**src/rtl/if_id_queue_pkg.sv**
```systemverilog
// if_id_queue_pkg: default IF/ID widths and entry layout {pc, instr, pred}, with pred in bit 0.
package if_id_queue_pkg;
   localparam int Instruction_Address_size = 32;
   localparam int Instruction_size = 32;
   localparam int ENTRY_W = Instruction_Address_size + Instruction_size + 1;
   localparam int PRED_OFF = 0;
   localparam int INSTR_OFF = 1;
   localparam int PC_OFF = INSTR_OFF + Instruction_size;
   function automatic int entry_w(int aw, int iw);
      return aw + iw + 1;
   endfunction
endpackage

```
**src/rtl/if_id_queue_mem.sv**
```systemverilog
// if_id_queue_mem: DEPTH x EW register array, one write port and one async read port, no reset.
module if_id_queue_mem import if_id_queue_pkg::*; #(
   parameter int DEPTH = 4,
   parameter int EW = ENTRY_W
) (
   input  logic                     clk,
   input  logic                     we_i,
   input  logic [$clog2(DEPTH)-1:0] waddr_i,
   input  logic [EW-1:0]            wdata_i,
   input  logic [$clog2(DEPTH)-1:0] raddr_i,
   output logic [EW-1:0]            rdata_o
);
   logic [EW-1:0] mem_q [DEPTH];
   always_ff @(posedge clk)
      if (we_i) mem_q[waddr_i] <= wdata_i;
   assign rdata_o = mem_q[raddr_i];
endmodule

```
**src/rtl/if_id_queue.sv**
```systemverilog
// if_id_queue: DEPTH-entry IF->ID decoupling FIFO with valid/ready on both sides and single-cycle discard.
// Define IF_ID_BYPASS_EN for a combinational in->out path when the queue is empty.
module if_id_queue import if_id_queue_pkg::*; #(
   parameter int ADDR_W = Instruction_Address_size,
   parameter int INSTR_W = Instruction_size,
   parameter int DEPTH = 4
) (
   input  logic                       clk,
   input  logic                       rst,
   input  logic                       in_valid,
   output logic                       in_ready,
   input  logic [ADDR_W-1:0]          in_pc,
   input  logic [INSTR_W-1:0]         in_instr,
   input  logic                       in_pred,
   output logic                       out_valid,
   input  logic                       out_ready,
   output logic [ADDR_W-1:0]          out_pc,
   output logic [INSTR_W-1:0]         out_instr,
   output logic                       out_pred,
   input  logic                       discard,
   output logic [$clog2(DEPTH):0]     count
);
   localparam int PW = $clog2(DEPTH);
   localparam int CW = PW + 1;
   localparam int EW = entry_w(ADDR_W, INSTR_W);
   logic [PW-1:0] wr_q, wr_d, rd_q, rd_d;
   logic [CW-1:0] count_q, count_d;
   logic [EW-1:0] rd_data, head;
   logic byp, push, pop;
`ifdef IF_ID_BYPASS_EN
   // Bypass is held off while reset is asserted so reset always presents a bubble.
   assign byp = rst && count_q == '0 && in_valid && !discard;
`else
   assign byp = 1'b0;
`endif
   assign in_ready = count_q != CW'(DEPTH);
   assign out_valid = count_q != '0 || byp;
   assign pop = count_q != '0 && out_ready;
   assign push = in_valid && in_ready && !(byp && out_ready);
   assign count = count_q;
   always_comb begin
      wr_d = discard ? '0 : wr_q + PW'(push);
      rd_d = discard ? '0 : rd_q + PW'(pop);
      count_d = discard ? '0 : count_q + CW'(push) - CW'(pop);
   end
   always_ff @(posedge clk or negedge rst)
      if (!rst) begin
         wr_q <= '0;
         rd_q <= '0;
         count_q <= '0;
      end else begin
         wr_q <= wr_d;
         rd_q <= rd_d;
         count_q <= count_d;
      end
   if_id_queue_mem #(.DEPTH(DEPTH), .EW(EW)) u_mem (
      .clk(clk),
      .we_i(push && !discard),
      .waddr_i(wr_q),
      .wdata_i({in_pc, in_instr, in_pred}),
      .raddr_i(rd_q),
      .rdata_o(rd_data)
   );
   assign head = byp ? {in_pc, in_instr, in_pred} : rd_data;
   assign out_pc = out_valid ? head[INSTR_OFF+INSTR_W +: ADDR_W] : '0;
   assign out_instr = out_valid ? head[INSTR_OFF +: INSTR_W] : '0;
   assign out_pred = out_valid ? head[PRED_OFF] : 1'b0;
endmodule

```
**config.mk**
```make
export PLATFORM = asap7
export DESIGN_NAME = if_id_queue
export DESIGN_NICKNAME = d
export VERILOG_FILES = /design/src/rtl/if_id_queue_pkg.sv /design/src/rtl/if_id_queue_mem.sv /design/src/rtl/if_id_queue.sv
export SDC_FILE = /design/constraint.sdc
export NUM_CORES = 1
export LEC_CHECK = 0
export BUFFER_PORTS_ARGS = -buffer_cell BUFx2_ASAP7_75t_R
export CELL_PAD_IN_SITES_DETAIL_PLACEMENT = 1
export CELL_PAD_IN_SITES_GLOBAL_PLACEMENT = 1
export CORE_ASPECT_RATIO = 1.4
export CORE_MARGIN = 2.5
export CORE_UTILIZATION = 47
export CORNER = BC
export DETAILED_ROUTE_END_ITERATION = 10
export GPL_TIMING_DRIVEN = 0
export HOLD_SLACK_MARGIN = 6.0
export PLACE_DENSITY = 0.91
export SYNTH_ARGS = -nofsm -noshare
export SYNTH_HDL_FRONTEND = slang
export SYNTH_HIERARCHICAL = 1
export SYNTH_MINIMUM_KEEP_SIZE = 0
export SYNTH_SLANG_ARGS = --single-unit
```
**constraint.sdc**
```tcl
# times in ps, capacitances in fF
create_clock -name clk -period 250 [get_ports clk]
set_input_delay 25 -clock clk [delete_from_list [all_inputs] [get_ports clk]]
set_output_delay 25 -clock clk [all_outputs]
set_load 1 [all_outputs]
```
**asap7_excerpts/config.mk**
```make
# Some lines of asap7/config.mk
# The design's config.mk overrides what is set with ?=.
export DONT_USE_CELLS          = *x1p*_ASAP7* *xp*_ASAP7*
export DONT_USE_CELLS          += SDF* ICG*
export PLACE_DENSITY ?= 0.60
export MIN_ROUTING_LAYER       ?= M2
export MIN_CLK_ROUTING_LAYER   ?= M4
export MAX_ROUTING_LAYER       ?= M7
```
**asap7_excerpts/tech.lef**
```lef
# Some lines of asap7/lef/asap7_tech_1x_201209.lef
LAYER M1
  TYPE ROUTING ;
  DIRECTION VERTICAL ;
  PITCH 0.036 ;
  WIDTH 0.018 ;
END M1
LAYER M2
  TYPE ROUTING ;
  DIRECTION HORIZONTAL ;
  WIDTH 0.018 ;
  PITCH 0.045 0.036 ;
END M2
LAYER M3
  TYPE ROUTING ;
  DIRECTION VERTICAL ;
  PITCH 0.036 ;
  WIDTH 0.018 ;
END M3
LAYER M4
  TYPE ROUTING ;
  DIRECTION HORIZONTAL ;
  PITCH 0.048 ;
  WIDTH 0.024 ;
END M4
LAYER M5
  TYPE ROUTING ;
  DIRECTION VERTICAL ;
  PITCH 0.048 ;
  WIDTH 0.024 ;
END M5
LAYER M6
  TYPE ROUTING ;
  DIRECTION HORIZONTAL ;
  PITCH 0.064 ;
  WIDTH 0.032 ;
END M6
LAYER M7
  TYPE ROUTING ;
  DIRECTION VERTICAL ;
  PITCH 0.064 ;
  WIDTH 0.032 ;
  TYPE ROUTING ;
  DIRECTION VERTICAL ;
END M7
# Some lines of asap7/lef/asap7sc7p5t_28_R_1x_220121a.lef
SITE asap7sc7p5t
  CLASS CORE ;
  SIZE 0.054 BY 0.270 ;
END asap7sc7p5t
```
**asap7_excerpts/setRC.tcl**
```tcl
# Some lines of asap7/setRC.tcl
# Resistance in kohm and capacitance in fF, per um of wire. Final timing uses extracted values instead.
set_layer_rc -layer M2 -resistance 4.62311E-02 -capacitance 1.84542E-01
set_layer_rc -layer M3 -resistance 3.63251E-02 -capacitance 1.53955E-01
set_layer_rc -layer M4 -resistance 2.03083E-02 -capacitance 1.89434E-01
set_layer_rc -layer M5 -resistance 1.93005E-02 -capacitance 1.71593E-01
set_layer_rc -layer M6 -resistance 1.18619E-02 -capacitance 1.76146E-01
set_layer_rc -layer M7 -resistance 1.25311E-02 -capacitance 1.47030E-01
set_wire_rc -signal -resistance 3.23151E-02 -capacitance 1.73323E-01
set_wire_rc -clock -resistance 5.13971E-02 -capacitance 1.44549E-01
```
**asap7_excerpts/cells.lib**
```liberty
/* Excerpt of the cell library that the flow read, with its values unchanged. Cells: for some kinds
   of gate, the type with the most instances after synthesis of run 1. It also covers part of the
   worst setup path after synthesis of run 1. Delay tables are given for some arcs of that path, cut
   to the rows and columns near its slews and loads. Further tables are examples, with their first
   few index points only. Units and nominal conditions, the same in each file, are given once.
   Everything else is left out. */
/* asap7/lib/NLDM/asap7sc7p5t_AO_RVT_FF_nldm_211120.lib.gz */
library (asap7sc7p5t_AO_RVT_FF_nldm_211120) {
  delay_model : table_lookup;
  capacitive_load_unit (1,ff);
  leakage_power_unit : "1pW";
  time_unit : "1ps";
  voltage_unit : "1V";
  nom_temperature : 0;
  nom_voltage : 0.77;
  operating_conditions (PVT_0P77V_0C) {
    process : 1;
    temperature : 0;
    voltage : 0.77;
  }
  cell (AO21x1_ASAP7_75t_R) {
    area : 0.08748;
    leakage_power () {
      value : 82.0151;
    }
    pin (Y) {
      direction : output;
      function : "(A1 * A2) + (B)";
    }
    pin (A1) {
      direction : input;
      capacitance : 0.620008;
      rise_capacitance : 0.620008;
      fall_capacitance : 0.611597;
    }
    pin (A2) {
      direction : input;
      capacitance : 0.634173;
      rise_capacitance : 0.634173;
      fall_capacitance : 0.634001;
    }
    pin (B) {
      direction : input;
      capacitance : 0.634463;
      rise_capacitance : 0.626818;
      fall_capacitance : 0.634463;
    }
  }
}
/* asap7/lib/NLDM/asap7sc7p5t_INVBUF_RVT_FF_nldm_220122.lib.gz */
library (asap7sc7p5t_INVBUF_RVT_FF_nldm_211120) {
  lu_table_template (delay_template_7x7_x1) {
    variable_1 : input_net_transition;
    variable_2 : total_output_net_capacitance;
  }
  cell (BUFx3_ASAP7_75t_R) {
    area : 0.08748;
    pin (Y) {
      direction : output;
      function : "A";
      timing () {
        related_pin : "A";
        timing_sense : positive_unate;
        timing_type : combinational;
        cell_rise (delay_template_7x7_x1) {
          index_1 ("20, 40");
          index_2 ("5.76, 11.52, 23.04");
          values ( \
            "20.3944, 25.6585, 35.9459", \
            "24.0605, 29.4169, 39.6587" \
          );
        }
      }
    }
    pin (A) {
      direction : input;
      capacitance : 0.693513;
      rise_capacitance : 0.693366;
      fall_capacitance : 0.693513;
    }
  }
  cell (INVx1_ASAP7_75t_R) {
    area : 0.04374;
    leakage_power () {
      value : 32.6162;
    }
    pin (Y) {
      direction : output;
      function : "!A";
    }
    pin (A) {
      direction : input;
      capacitance : 0.683716;
      rise_capacitance : 0.683678;
      fall_capacitance : 0.683716;
    }
  }
}
/* asap7/lib/NLDM/asap7sc7p5t_OA_RVT_FF_nldm_211120.lib.gz */
library (asap7sc7p5t_OA_RVT_FF_nldm_211120) {
  lu_table_template (delay_template_7x7_x1) {
    variable_1 : input_net_transition;
    variable_2 : total_output_net_capacitance;
  }
  power_lut_template (power_template_7x7_x1) {
    variable_1 : input_transition_time;
    variable_2 : total_output_net_capacitance;
  }
  cell (OA21x2_ASAP7_75t_R) {
    area : 0.10206;
    leakage_power () {
      value : 118.393;
    }
    pin (Y) {
      direction : output;
      function : "(A1 * B) + (A2 * B)";
      internal_power () {
        related_pin : "B";
        when : "(!A1 * A2)";
        rise_power (power_template_7x7_x1) {
          index_1 ("5, 10");
          index_2 ("1.44, 2.88");
          values ( \
            "0.2211, 0.231332", \
            "0.215092, 0.224645" \
          );
        }
      }
    }
    pin (A1) {
      direction : input;
      capacitance : 0.618357;
      rise_capacitance : 0.61012;
      fall_capacitance : 0.618357;
    }
    pin (A2) {
      direction : input;
      capacitance : 0.64849;
      rise_capacitance : 0.64849;
      fall_capacitance : 0.648421;
    }
    pin (B) {
      direction : input;
      capacitance : 0.636321;
      rise_capacitance : 0.636321;
      fall_capacitance : 0.629252;
    }
  }
  cell (OAI21x1_ASAP7_75t_R) {
    area : 0.11664;
    pin (Y) {
      direction : output;
      function : "(!A1 * !A2) + (!B)";
      timing () {
        related_pin : "A2";
        timing_sense : negative_unate;
        timing_type : combinational;
        cell_rise (delay_template_7x7_x1) {
          index_1 ("10, 20");
          index_2 ("2.88, 5.76, 11.52");
          values ( \
            "14.4116, 21.754, 36.3768", \
            "16.8088, 24.1873, 38.8103" \
          );
        }
      }
    }
    pin (A1) {
      direction : input;
      capacitance : 1.23921;
      rise_capacitance : 1.23921;
      fall_capacitance : 1.22492;
    }
    pin (A2) {
      direction : input;
      capacitance : 1.07892;
      rise_capacitance : 1.07761;
      fall_capacitance : 1.07892;
    }
    pin (B) {
      direction : input;
      capacitance : 1.37889;
      rise_capacitance : 1.37827;
      fall_capacitance : 1.37889;
    }
  }
}
/* asap7/lib/NLDM/asap7sc7p5t_SIMPLE_RVT_FF_nldm_211120.lib.gz */
library (asap7sc7p5t_SIMPLE_RVT_FF_nldm_250407) {
  lu_table_template (delay_template_7x7) {
    variable_1 : input_net_transition;
    variable_2 : total_output_net_capacitance;
  }
  cell (NAND2x1_ASAP7_75t_R) {
    area : 0.08748;
    pin (Y) {
      direction : output;
      function : "(!A) + (!B)";
      timing () {
        related_pin : "A";
        timing_sense : negative_unate;
        timing_type : combinational;
        cell_rise (delay_template_7x7) {
          index_1 ("20, 40");
          index_2 ("0.72, 1.44, 2.88, 5.76");
          values ( \
            "12.2943, 14.6909, 18.764, 26.4519", \
            "16.4925, 19.5726, 24.8797, 33.49" \
          );
        }
        cell_fall (delay_template_7x7) {
          index_1 ("10, 20");
          index_2 ("1.44, 2.88");
          values ( \
            "8.19198, 11.166", \
            "9.55224, 12.9468" \
          );
        }
      }
    }
    pin (A) {
      direction : input;
      capacitance : 1.07898;
      rise_capacitance : 1.07898;
      fall_capacitance : 1.04531;
    }
    pin (B) {
      direction : input;
      capacitance : 1.08055;
      rise_capacitance : 1.07894;
      fall_capacitance : 1.08055;
    }
  }
  cell (NOR2x1_ASAP7_75t_R) {
    area : 0.08748;
    pin (Y) {
      direction : output;
      function : "(!A * !B)";
      timing () {
        related_pin : "B";
        timing_sense : negative_unate;
        timing_type : combinational;
        cell_fall (delay_template_7x7) {
          index_1 ("20, 40");
          index_2 ("2.88, 5.76");
          values ( \
            "15.6103, 22.5113", \
            "20.0074, 28.5541" \
          );
        }
      }
    }
    pin (A) {
      direction : input;
      capacitance : 1.08944;
      rise_capacitance : 1.05275;
      fall_capacitance : 1.08944;
    }
    pin (B) {
      direction : input;
      capacitance : 1.10419;
      rise_capacitance : 1.10419;
      fall_capacitance : 1.10223;
    }
  }
  cell (OR3x1_ASAP7_75t_R) {
    area : 0.08748;
    pin (Y) {
      direction : output;
      function : "(A) + (B) + (C)";
      timing () {
        related_pin : "C";
        timing_sense : positive_unate;
        timing_type : combinational;
        cell_rise (delay_template_7x7) {
          index_1 ("10, 20, 40");
          index_2 ("0.72, 1.44");
          values ( \
            "12.4113, 14.5187", \
            "14.7393, 16.8763", \
            "17.8005, 19.9272" \
          );
        }
      }
    }
    pin (A) {
      direction : input;
      capacitance : 0.653695;
      rise_capacitance : 0.653695;
      fall_capacitance : 0.652467;
    }
    pin (B) {
      direction : input;
      capacitance : 0.613187;
      rise_capacitance : 0.60146;
      fall_capacitance : 0.613187;
    }
    pin (C) {
      direction : input;
      capacitance : 0.646268;
      rise_capacitance : 0.633163;
      fall_capacitance : 0.646268;
    }
  }
}
/* asap7/lib/NLDM/asap7sc7p5t_SEQ_RVT_FF_nldm_220123.lib */
library (asap7sc7p5t_SEQ_RVT_FF_nldm_220123) {
  lu_table_template (delay_template_7x7) {
    variable_1 : input_net_transition;
    variable_2 : total_output_net_capacitance;
  }
  power_lut_template (passive_power_template_7x1) {
    variable_1 : input_transition_time;
  }
  cell (DFFASRHQNx1_ASAP7_75t_R) {
    area : 0.37908;
    pin (QN) {
      direction : output;
      function : "IQN";
      timing () {
        related_pin : "CLK";
        timing_sense : non_unate;
        timing_type : rising_edge;
        cell_rise (delay_template_7x7) {
          index_1 ("5, 10, 20");
          index_2 ("1.44, 2.88, 5.76, 11.52");
          values ( \
            "40.4758, 46.3054, 55.9834, 72.4464", \
            "42.001, 47.8334, 57.5094, 74.0094", \
            "44.7092, 50.5411, 60.2201, 76.7139" \
          );
        }
      }
    }
    pin (CLK) {
      direction : input;
      capacitance : 0.503152;
      rise_capacitance : 0.503152;
      fall_capacitance : 0.502958;
    }
    pin (D) {
      direction : input;
      capacitance : 0.623429;
      rise_capacitance : 0.623429;
      fall_capacitance : 0.620511;
    }
    pin (RESETN) {
      direction : input;
      capacitance : 0.802909;
      rise_capacitance : 0.802909;
      fall_capacitance : 0.800303;
    }
    pin (SETN) {
      direction : input;
      capacitance : 1.16446;
      rise_capacitance : 1.16211;
      fall_capacitance : 1.16446;
    }
    ff (IQN,IQNN) {
      clear : "!SETN";
      clocked_on : "CLK";
      next_state : "!D";
      preset : "!RESETN";
    }
  }
  cell (DFFHQNx1_ASAP7_75t_R) {
    area : 0.2916;
    leakage_power () {
      value : 150.698;
    }
    pin (QN) {
      direction : output;
      function : "IQN";
    }
    pin (CLK) {
      direction : input;
      capacitance : 0.52201;
      rise_capacitance : 0.517449;
      fall_capacitance : 0.52201;
      internal_power () {
        when : "(!D * !QN)";
        fall_power (passive_power_template_7x1) {
          index_1 ("5, 10, 20");
          values ( \
            "0.729938, 0.724046, 0.718802" \
          );
        }
      }
    }
    pin (D) {
      direction : input;
      capacitance : 0.62135;
      rise_capacitance : 0.62135;
      fall_capacitance : 0.619256;
    }
    ff (IQN,IQNN) {
      clocked_on : "CLK";
      next_state : "!D";
    }
  }
}
```
Cells and area after synthesis of run 1, for the excerpt's cell types
{"cell_type": "DFFHQNx1", "n": 260, "area_um2": 75.816}
{"cell_type": "INVx1", "n": 208, "area_um2": 9.098}
{"cell_type": "OA21x2", "n": 197, "area_um2": 20.106}
{"cell_type": "AO21x1", "n": 195, "area_um2": 17.059}
{"cell_type": "NAND2x1", "n": 132, "area_um2": 11.547}
{"cell_type": "NOR2x1", "n": 70, "area_um2": 6.124}
{"cell_type": "OR3x1", "n": 68, "area_um2": 5.949}
{"cell_type": "BUFx3", "n": 40, "area_um2": 3.499}
{"cell_type": "DFFASRHQNx1", "n": 7, "area_um2": 2.654}
{"cell_type": "OAI21x1", "n": 3, "area_um2": 0.350}
{"cell_type": "other types (22)", "n": 390, "area_um2": 39.104}
{"cell_type": "total", "n": 1570, "area_um2": 191.304}

Slew, load and delay along the worst setup path after synthesis of run 1
No wires, ideal clock.
{"block": "synth_path_start", "kind": "register -> register", "launch_clock_arrival_ps": 0.0}
{"cell_type": "DFFASRHQNx1", "arc": "CLK to QN", "edge_in_out": "rise to rise", "in_slew_ps": 0.0, "fanout": 2, "load_cap_fF": 3.38, "arc_delay_ps": 46.4}
{"cell_type": "BUFx6f", "arc": "A to Y", "edge_in_out": "rise to rise", "in_slew_ps": 30.3, "fanout": 6, "load_cap_fF": 6.86, "arc_delay_ps": 19.4}
{"cell_type": "NAND2x1", "arc": "A to Y", "edge_in_out": "rise to fall", "in_slew_ps": 10.9, "fanout": 2, "load_cap_fF": 1.65, "arc_delay_ps": 8.8}
{"cell_type": "OAI21x1", "arc": "A2 to Y", "edge_in_out": "fall to rise", "in_slew_ps": 17.2, "fanout": 6, "load_cap_fF": 5.55, "arc_delay_ps": 23.0}
{"cell_type": "NOR2x1", "arc": "B to Y", "edge_in_out": "rise to fall", "in_slew_ps": 38.0, "fanout": 6, "load_cap_fF": 4.62, "arc_delay_ps": 24.6}
{"cell_type": "NAND2x1", "arc": "A to Y", "edge_in_out": "fall to rise", "in_slew_ps": 30.6, "fanout": 3, "load_cap_fF": 2.37, "arc_delay_ps": 20.3}
{"cell_type": "BUFx3", "arc": "A to Y", "edge_in_out": "rise to rise", "in_slew_ps": 24.0, "fanout": 10, "load_cap_fF": 6.05, "arc_delay_ps": 21.4}
{"cell_type": "BUFx2", "arc": "A to Y", "edge_in_out": "rise to rise", "in_slew_ps": 15.5, "fanout": 10, "load_cap_fF": 6.33, "arc_delay_ps": 23.1}
{"cell_type": "OR3x1", "arc": "C to Y", "edge_in_out": "rise to rise", "in_slew_ps": 21.7, "fanout": 1, "load_cap_fF": 0.64, "arc_delay_ps": 14.8}
{"cell_type": "OA21x2", "arc": "B to Y", "edge_in_out": "rise to rise", "in_slew_ps": 6.8, "fanout": 1, "load_cap_fF": 0.62, "arc_delay_ps": 15.1}
{"block": "synth_path_end", "t_arrival_ps": 216.8, "t_required_ps": 235.0, "setup_slack_ps": 18.1}

==> impl_metrics.yaml, run 1 <==
outcome:
  status: "finished, violations left"
  violations: "setup timing"
route:
  wl_m2_mm: 1.90
  firstDrtPassIters: 4
  wirelength_mm: 5.59
  wl_per_cell_um: 2.55
  final_antenna_net_count: 0
  viasPerCell: 7.20
  wl_m3_mm: 2.97
  wl_m4_um: 555
  drc: 0
  vias: 15800
  drt_iter0_drc: 249
  top_layer: "M5"
worst_setup_path:
  crit_required_ps: 225
  cp_max_fo: 6
  rr_worst_depth: 9
  worstPathArrival_ps: 255
  critical_path_class: "register to output pin"
  r2r_slack_ps: 9
  end_kind: "output pin"
  r2r_end: "u_mem/mem_q[0][43]$_DFFE_PP_"
  rr_startpoint: "count[1]$_DFF_PN0_"
  start_kind: "register"
cells_and_area:
  fin_cells: 2189
  seqCellArea_um2: 78.5
  area_growth_pct: 22.8
  fin_nets: 2078
  multiInputGateArea_um2: 90.5
  fill_cells: 3015
  final_area_um2: 235
  post_route_cells_drive_above_1_share_pct: 46.1
  num_antenna_cells: 0
clock_tree:
  clock-root-buffer: "BUFx8"
  cts_tree: "done"
  cts_buffer_depth: 3
  cts.clk_slew.worst_paths_ps: 15
  clock_latency_ps: 65
  cts.sinks: 267
  cts_buffers: 15
  h-tree-depth: 1
global_route:
  grt_overflow: 0
  grt_pass1_wl_mm: 8.42
  grt_max_degree: 27
  grt_pass1_vias: 15700
  track_usage_pct: 10.2
timing:
  rsz0062_at_grt: "true"
  layout_worst_path_cycle_share_pct: 112
  finalMaxSlewViolations: 0
  max-slew-margin-rel_pct: 85.5
  hold_viol_final: 0
  setup_violations: 65
  fmax_ghz: 3.57
  layout_setup_ws_ps: -30.5
  period_needed_ps: 280
  clock_skew_ps: 5.76
  tightestPinTransition_ps: 46.4
power_and_ir_drop:
  power_density_nw_per_um2: 36200
  ir_drop_mv: 9.49
  p_leak_nw: 151
place:
  placed_area_um2: 207
  port_buffers: 137
  place_congestion: 0.558
  placedCellCount: 1887
  dp_hpwl_mm: 3.62
floorplan:
  pin_count: 140
  core_area_um2: 400
  die_h_um: 28.9
  start_util_pct: 47.9
  die_width_um: 22.1
  dieArea_um2: 637
  rows: 87
worst_hold_path:
  min-delay-start: "in_instr[10]"
  hold_class: "input pin to register"
  whs_path_depth: 4
  hold_end: "u_mem/mem_q[0][11]$_DFFE_PP_"
flow_run:
  cap_viol_max_count: 0
yosys:
  synth.cell_area_um2: 191
  yosys_warnings: 33
  synth_cells: 1570
  ys_types: 32
  avgSynthCellArea_um2: 0.122
  async_reset_ff_share_pct: 2.62
  ys_top_cells_by_area: "DFFHQNx1, OA21x2, AO21x1"
  yosys.area.top_type: "DFFHQNx1"
  yosysSeqAreaShare_pct: 41.0
  yosysTopAreaCellShare_pct: 39.6
  synth-seq-cells: 267
  synthFlopType: "DFFHQNx1"
where the power goes:
part	switching, mW	leakage [nW]	total [mW]	internal, mW
Combinational	1.58	106	3.75	2.16
Clock	0.600	5.69	1.21	0.612
Sequential	0.453	39.4	3.54	3.08
worst max path at each step:
stage,startpoint,endpoint,slack (ps),cells after the start
finish,rd_q[1]$_DFF_PN0_,out_pc[26],-30,9
global route,rd_q[1]$_DFF_PN0_,out_pc[26],-38,9
detailed placement,count[1]$_DFF_PN0_,u_mem/mem_q[2][45]$_DFFE_PP_,-11,9
floorplan,count[1]$_DFF_PN0_,u_mem/mem_q[2][14]$_DFFE_PP_,18,9
global placement,count[1]$_DFF_PN0_,u_mem/mem_q[2][50]$_DFFE_PP_,-7,9
CTS,rd_q[1]$_DFF_PN0_,out_pc[26],-32,9
cells in the mapped netlist, types with 2 or more instances:
cell         instances
DFFHQNx1           260
BUFx4f              10
AO21x1             195
AND4x1              67
INVx1              208
OAI21x1              3
OR3x1               68
OA21x2             197
XNOR2x2              2
BUFx2               84
DFFASRHQNx1          7
AND2x2              69
OR4x1               65
OA211x2             65
NOR2x1              70
BUFx12f              5
BUFx3               40
NAND2x1            132
AND3x1               3
INVx2                2
BUFx6f               7
sequential cells by signal, summed over array words and instances (netlist names):
name and cells:
rd_q 2, wr_q 2, u_mem/mem_q 260, count 3
what timing repair did:
item | in CTS | in global routing
pin swaps | 0 | 1
hold buffers | 265 | 4
resized for setup | 58 | 16
endpoints found under the hold margin | 274 | 4
setup buffers | 1 | 4
cloned | 3 | 0
endpoints found under the setup margin | 165 | 275
layer usage:
| layer | GRT usage [%] | vias to the layer above |
|---|---|---|
| M5 | 2.16 | 0 |
| M6 | 0 | 0 |
| M1 | - | 6086 |
| M2 | 20.6 | 8627 |
| M3 | 23.5 | 918 |
| M4 | 2.75 | 128 |
| M7 | 0 | - |
metrics by stage:
| stage | total power, mW | utilization (%) | TNS [ps] | setup WS [ps] | hold slack, ps |
|---|---|---|---|---|---|
| 2_1_floorplan | 6.25 | - | 0 | 18.1 | 8.10 |
| 3_3_place_gp | 6.88 | 51.7 | -286 | -7.30 | 30.0 |
| 3_5_place_dp | 6.95 | 51.7 | -556 | -11.3 | 30.0 |
| 4_1_cts | 8.44 | 58.6 | -1846 | -31.8 | 6.03 |
| 5_1_grt | 8.74 | 58.8 | -2180 | -37.5 | 6.66 |
| 6_report | 8.50 | 58.8 | -1685 | -30.5 | 9.61 |
cell type report:
class / instances / share of cell area (%)
sequential: 267 / 33.4
clock buffer: 21 / 2.27
multi-input combinational: 946 / 38.5
tie: 7 / 0.130
tap: 174 / 2.16
buffer: 146 / 6.31
inverter: 210 / 3.93
timing repair buffer: 414 / 13.0
clock inverter: 4 / 0.298
placed cells by master (no fill, tap or decap), types with 2 or more instances in the layout:
cell         Yosys  final
DFFASRHQNx1      7      7
BUFx6f           7     13
OA211x2         65     65
NOR2x1          70     69
OA21x2         197    197
OR4x1           65     65
INVx3            0      2
AO21x1         195    195
BUFx8            0      3
XNOR2x2          2      2
AND3x1           3      3
OAI21x1          3      3
AND4x1          67     67
BUFx12f          5      9
NAND2x1        132    132
BUFx3           40     63
INVx1          208    207
TIEHIx1          1      7
AND2x2          69     69
BUFx2           84    458
BUFx16f          0     12
BUFx4f          10     20
OR3x1           68     68
DFFHQNx1       260    260
INVx2            2      3
kinds of logic after synthesis:
group | after synthesis | synth area share (%)
and+or+nand+nor | 480 | 23.2
AOI/OAI and AO/OA | 461 | 23.6
buffers and inverters | 356 | 11.7
DFF | 267 | 41.0
xor gates and xnor gates | 4 | 0.343
adders and majority gates | 1 | 0.107
other | 1 | 0.0229
critical path: stages, from the launching register on:
cell and delay, ps:
DFFASRHQNx1 47, INVx2 13, BUFx6f 17, BUFx12f 16, BUFx12f 14, NAND2x1 6
OA211x2 25, AO21x1 18, AND2x2 16, BUFx3 13
(Power assumes the default switching activity.)
==> run 2, diff against run 1 <==
==> constraint.sdc (replaced) <==
# times in ps, capacitances in fF
create_clock -name clk -period 250 [get_ports clk]
set_input_delay 12.5 -clock clk [delete_from_list [all_inputs] [get_ports clk]]
set_output_delay 12.5 -clock clk [all_outputs]
set_load 1 [all_outputs]
==> run 2 against run 1 <==
Effect of this change:
- the run still ends with setup timing unresolved
- critical path depth shrank 1
- sequential power is essentially flat
- clock skew grew 0.32 ps
- flip-flop and latch count is the same
- cell count grew 0.41%
- first-iteration DRC count shrank 3.6%
- total power grew 0.15%
- die area is the same
- via count shrank 0.13%
- non-clock buffer count grew 9
- largest power group unchanged
==> impl_metrics.yaml, run 2 (synthesis results as in run 1) <==
worst_hold_path:
  hold_class: "input pin to register"
power_and_ir_drop:
  p_leak_nw: 152
  power_mw: 8.51
  ir_drop_mv: 9.87
  power_density_nw_per_um2: 36100
worst_setup_path:
  critical_path_class: "register to output pin"
  path_cells: "INVx2 > BUFx6f > BUFx6f > BUFx4f > OA211x2 > AO21x1 > AND2x2 > BUFx3"
  cpMostUsedCell: "BUFx6f"
  crit_slowest_cell: "DFFASRHQNx1"
  start_kind: "register"
  worst_path_largest_cell_delay_ps: 46
  crit_required_ps: 238
  end_kind: "output pin"
  worstPathArrival_ps: 257
  cp_max_fo: 10
  cp_num_buf_inv: 5
  critical_path.top_delay_family: "buffers and inverters"
floorplan:
  core_area_um2: 400
  start_util_pct: 47.9
  die_width_um: 22.1
  die_h_um: 28.9
  pin_count: 140
  dieArea_um2: 637
  rows: 87
timing:
  layout_setup_ws_ps: -19.4
  rsz0062_at_grt: "true"
  clock_skew_ps: 6.08
  tightestPinTransition_ps: 46.5
  hold_viol_final: 0
  layout_worst_path_cycle_share_pct: 108
  period_needed_ps: 269
  max-slew-margin-rel_pct: 85.5
  whs_ps: 9.99
  finalMaxSlewViolations: 0
  setup_violations: 65
  fmax_ghz: 3.71
outcome:
  status: "finished, violations left"
  violations: "setup timing"
global_route:
  grt_overflow: 0
  grt_pass1_vias: 15800
  track_usage_pct: 10.3
  grt_pass1_wl_mm: 8.47
  grt_max_degree: 27
cells_and_area:
  post_route_cells_drive_above_1_share_pct: 46.3
  largest_reg_flops: 260
  final_cell_mix: "BUFx2, DFFHQNx1, INVx1, OA21x2, AO21x1"
  area_growth_pct: 23.3
  num_antenna_cells: 0
  fin_nets: 2087
  largest-register: "u_mem/mem_q"
  layout.cells.most_common: "BUFx2"
  utilization_pct: 59.0
  fill_cells: 3003
route:
  final_antenna_net_count: 0
  vias: 15700
  drt_iter0_drc: 240
  wl_m2_mm: 1.91
  firstDrtPassIters: 4
  drc: 0
  wl_m4_um: 521
  wl_per_cell_um: 2.55
  wl_m3_mm: 2.98
  wirelength_mm: 5.60
  viasPerCell: 7.16
place:
  port_buffers: 137
  dp_hpwl_mm: 3.62
  preCtsSetupSlack_ps: -11.3
  place_congestion: 0.558
clock_tree:
  cts.sinks: 267
  h-tree-depth: 1
  clock_latency_ps: 65
  cts_buffer_depth: 3
  cts_buffers: 15
  cts_tree: "done"
  cts.clk_slew.worst_paths_ps: 15
  clock-root-buffer: "BUFx8"
flow_run:
  cap_viol_max_count: 0
-- run 2: cell count changes in the layout (fill, tap and decap cells not counted) --
cell,delta
BUFx12f,+1
BUFx3,-3
BUFx2,+9
BUFx6f,-2
NAND2x1,-1
BUFx4f,+4
NAND2x2,+1
-- run 2: area by class of cell --
cell class	count	area (µm²)	share of cell area (%)
multi-input combinational	946	90.6	38.4
sequential	267	78.5	33.3
timing repair buffer	423	31.1	13.2
buffer	146	15.0	6.37
inverter	210	9.23	3.91
clock buffer	21	5.34	2.26
tap	174	5.07	2.15
clock inverter	4	0.700	0.297
tie	7	0.306	0.130
-- run 2: timing repair --
item | CTS | global route
pin swaps | 0 | 1
hold buffers | 280 | 0
gates resized for setup | 58 | 22
setup endpoints to repair | 165 | 220
setup buffers | 1 | 2
gates cloned | 3 | 0
hold endpoints to repair | 274 | 0
-- run 2: per-stage QoR --
step | cell area [µm²] | TNS, ps | cells
finish | 236 | -952 | 2198
floorplan | 192 | 0 | 1576
global route | 236 | -1460 | 2198
CTS | 235 | -1033 | 2196
detailed placement | 207 | -556 | 1887
global placement | 207 | -286 | 1887
-- run 2: worst paths after layout --
check / startpoint / end / slack (ps) / cells after the start
max in group asynchronous: rst / count[1]$_DFF_PN0_ / 221 / 7
worst max-delay path: rd_q[1]$_DFF_PN0_ / out_pc[28] / -19 / 8
worst min-delay path: out_ready / count[0]$_DFF_PN0_ / 10 / 6
worst min register to register: u_mem/mem_q[1][3]$_DFFE_PP_ / u_mem/mem_q[1][3]$_DFFE_PP_ / 45 / 2
min in group asynchronous: rst / count[0]$_DFF_PN0_ / 14 / 7
worst max register to register: count[1]$_DFF_PN0_ / u_mem/mem_q[0][28]$_DFFE_PP_ / 10 / 9
-- run 2: worst min-delay path: cells and delay by family --
family | cells | cell delay (ps)
buffers and inverters | 3 | 41
AND/OR/NAND/NOR | 2 | 18
AO/OA/AOI/OAI | 1 | 16
-- run 2: per-layer routing --
metal  part of all wire (%)  track usage (%)
M5                      3.3             2.33
M6                        0                0
M7                        0                0
M4                      9.3             2.54
M3                       53             23.7
M2                       34             20.7
-- run 2: power by group --
group	internal (mW)	switching [mW]	total [mW]
combinational	2.17	1.58	3.76
clock	0.612	0.601	1.21
sequential	3.08	0.456	3.54
==> run 3, diff against run 2 <==
--- a/config.mk
+++ b/config.mk
@@ -16,8 +16,8 @@
 export GPL_TIMING_DRIVEN = 0
 export HOLD_SLACK_MARGIN = 6.0
 export PLACE_DENSITY = 0.91
+export SKIP_CTS_REPAIR_TIMING = 1
+export SLEW_MARGIN = 5
 export SYNTH_ARGS = -nofsm -noshare
 export SYNTH_HDL_FRONTEND = slang
-export SYNTH_HIERARCHICAL = 1
-export SYNTH_MINIMUM_KEEP_SIZE = 0
 export SYNTH_SLANG_ARGS = --single-unit
==> run 3 against run 2 <==
Effect of this change:
- the flow still finishes with violations (setup timing)
- global-route usage down 0.87 points
- total power is 0.29% higher
- clock skew up 1.6 ps
- critical endpoint is now out_pc[8]
- routed wire length grew 9.6%
- largest cell class unchanged
==> impl_metrics.yaml, run 3 <==
route:
  drc: 0
  vias: 16500
  wirelength_mm: 6.14
  viasPerCell: 7.52
  drt_iter0_drc: 268
  wl_per_cell_um: 2.80
  wl_m4_um: 627
  wl_m3_mm: 3.35
  firstDrtPassIters: 4
  wl_m2_mm: 2.03
  final_antenna_net_count: 0
timing:
  hold_viol_final: 0
  max-slew-margin-rel_pct: 83.9
  period_needed_ps: 254
  finalSetupTns_ps: -48.3
  layout_setup_ws_ps: -4.21
  setup_violations: 35
  whs_ps: 5.86
  fmax_ghz: 3.93
  tightestPinTransition_ps: 51.6
  layout_worst_path_cycle_share_pct: 102
  clock_skew_ps: 7.66
  finalMaxSlewViolations: 0
  rsz0062_at_grt: "true"
yosys:
  async_reset_ff_share_pct: 2.62
  yosys_warnings: 1
  ys_top_cells_by_area: "DFFHQNx1, OA211x2, OA21x2"
  synth_fa_ha_area_share_pct: 0.108
  yosys.cell_count.top_type: "INVx1"
  synth.cell_area_um2: 190
  avgSynthCellArea_um2: 0.122
  synth-seq-cells: 267
  synth_xor_area_share_pct: 0.338
  synth_compound_area_share_pct: 25.3
  synth_comb_area_leader: "compound AO/OA/AOI/OAI gates"
  synthFlopType: "DFFHQNx1"
  yosysSeqAreaShare_pct: 41.3
  yosysTopAreaCellShare_pct: 39.9
  ys_types: 32
  yosys.area.top_type: "DFFHQNx1"
  synthTopCellsByCount: "INVx1, DFFHQNx1, NAND2x1, OA21x2, OA211x2"
  synthSimpleGateAreaFrac_pct: 19.8
  synth_cells: 1559
global_route:
  track_usage_pct: 9.43
  grt_pass1_wl_mm: 7.63
  grt_overflow: 0
  grt_max_degree: 28
  grt_pass1_vias: 13600
cells_and_area:
  final_cell_mix: "BUFx2, INVx1, DFFHQNx1, OA21x2, NAND2x1"
  num_antenna_cells: 0
  final_area_um2: 237
  layout.cells.most_common: "BUFx2"
  utilization_pct: 59.7
  post_route_cells_drive_above_1_share_pct: 48.6
  largest_reg_flops: 260
  largest-register: "u_mem.mem_q"
  fin_cells: 2192
  area_growth_pct: 24.9
  fin_nets: 2081
worst_setup_path:
  worstPathArrival_ps: 242
  critical_path_class: "register to output pin"
  rr_startpoint: "count[1]$_DFF_PN0_"
  end_kind: "output pin"
  cp_max_fo: 10
  cp-startpoint: "rd_q[1]$_DFF_PN0_"
  start_kind: "register"
  rr_worst_depth: 9
  crit_required_ps: 238
worst_hold_path:
  whs_path_depth: 6
  min-delay-start: "in_pc[11]"
  hold_class: "input pin to register"
place:
  port_buffers: 138
  preCtsSetupSlack_ps: -14.5
  placedCellCount: 1877
  dp_hpwl_mm: 3.74
  placed_area_um2: 205
  place_congestion: 0.543
power_and_ir_drop:
  ir_drop_mv: 9.40
  power_density_nw_per_um2: 36000
  power_mw: 8.53
  p_sw_share_pct: 31.6
  p_int_mw: 5.84
  combPwrFrac_pct: 43.3
  power.switching_mw: 2.69
  clock_power_share_pct: 15.0
  p_seq_share_pct: 41.7
  p_leak_nw: 156
floorplan:
  rows: 87
  pin_count: 140
  die_width_um: 22.0
  core_area_um2: 397
  start_util_pct: 47.8
  dieArea_um2: 633
  die_h_um: 28.8
clock_tree:
  h-tree-depth: 1
  clock_latency_ps: 66
  clock-root-buffer: "BUFx8"
  cts.clk_slew.worst_paths_ps: 26
  cts_buffers: 15
  cts_buffer_depth: 3
  cts.sinks: 267
  cts_tree: "done"
flow_run:
  cap_viol_max_count: 0
outcome:
  violations: "setup timing"
  status: "finished, violations left"
[run 3: cell type report]
cell class	instances	area (µm²)
flip-flops and latches	267	78.5
clock inverters	5	0.729
clock buffers	20	5.67
well taps	174	5.07
fillers	2993	160
inverters	268	11.8
multi-input cells	885	86.7
plain buffers	136	16.1
repair buffers	430	32.2
tie cells	7	0.306
[run 3: cell families after synthesis]
kind of cell,after synthesis
AOI/OAI and AO/OA,464
xor gates and xnor gates,4
adders and majority gates,1
buffers and inverters,406
DFF,267
other,1
and+or+nand+nor,416
[run 3: worst paths after layout]
kind / to / slack (ps)
max in group asynchronous: wr_q[0]$_DFF_PN0_ / 221
min: u_mem.mem_q[0][44]$_DFFE_PP_ / 6
max reg2reg: count[2]$_DFF_PN0_ / 9
max: out_pc[8] / -4
min in group asynchronous: count[0]$_DFF_PN0_ / 10
min reg2reg: u_mem.mem_q[3][48]$_DFFE_PP_ / 47
[run 3: layer usage]
layer / track usage, % / share of wire [%] / vias up
M1: - / - / 6037
M2: 19.3 / 33 / 9217
M3: 21.2 / 55 / 1099
M4: 2.85 / 10 / 114
M5: 1.94 / 2.1 / 4
M6: 0 / 0 / 2
M7: 0 / 0 / -
[run 3: power by group through the flow]
stage	Combinational (mW)	Clock, mW	Sequential, mW
3_5_place_dp	3.18	0	3.60
4_1_cts	3.20	1.27	3.54
5_1_grt	3.84	1.31	3.59
6_report	3.70	1.28	3.56
3_3_place_gp	3.13	0	3.58
2_1_floorplan	2.60	0	3.55
[run 3: worst max-delay path: stages (launching register included)]
cell,delay [ps]
DFFASRHQNx1,49
BUFx6f,19
BUFx6f,17
BUFx12f,16
NAND2x1,7
OA211x2,26
OA21x2,18
BUFx2,15
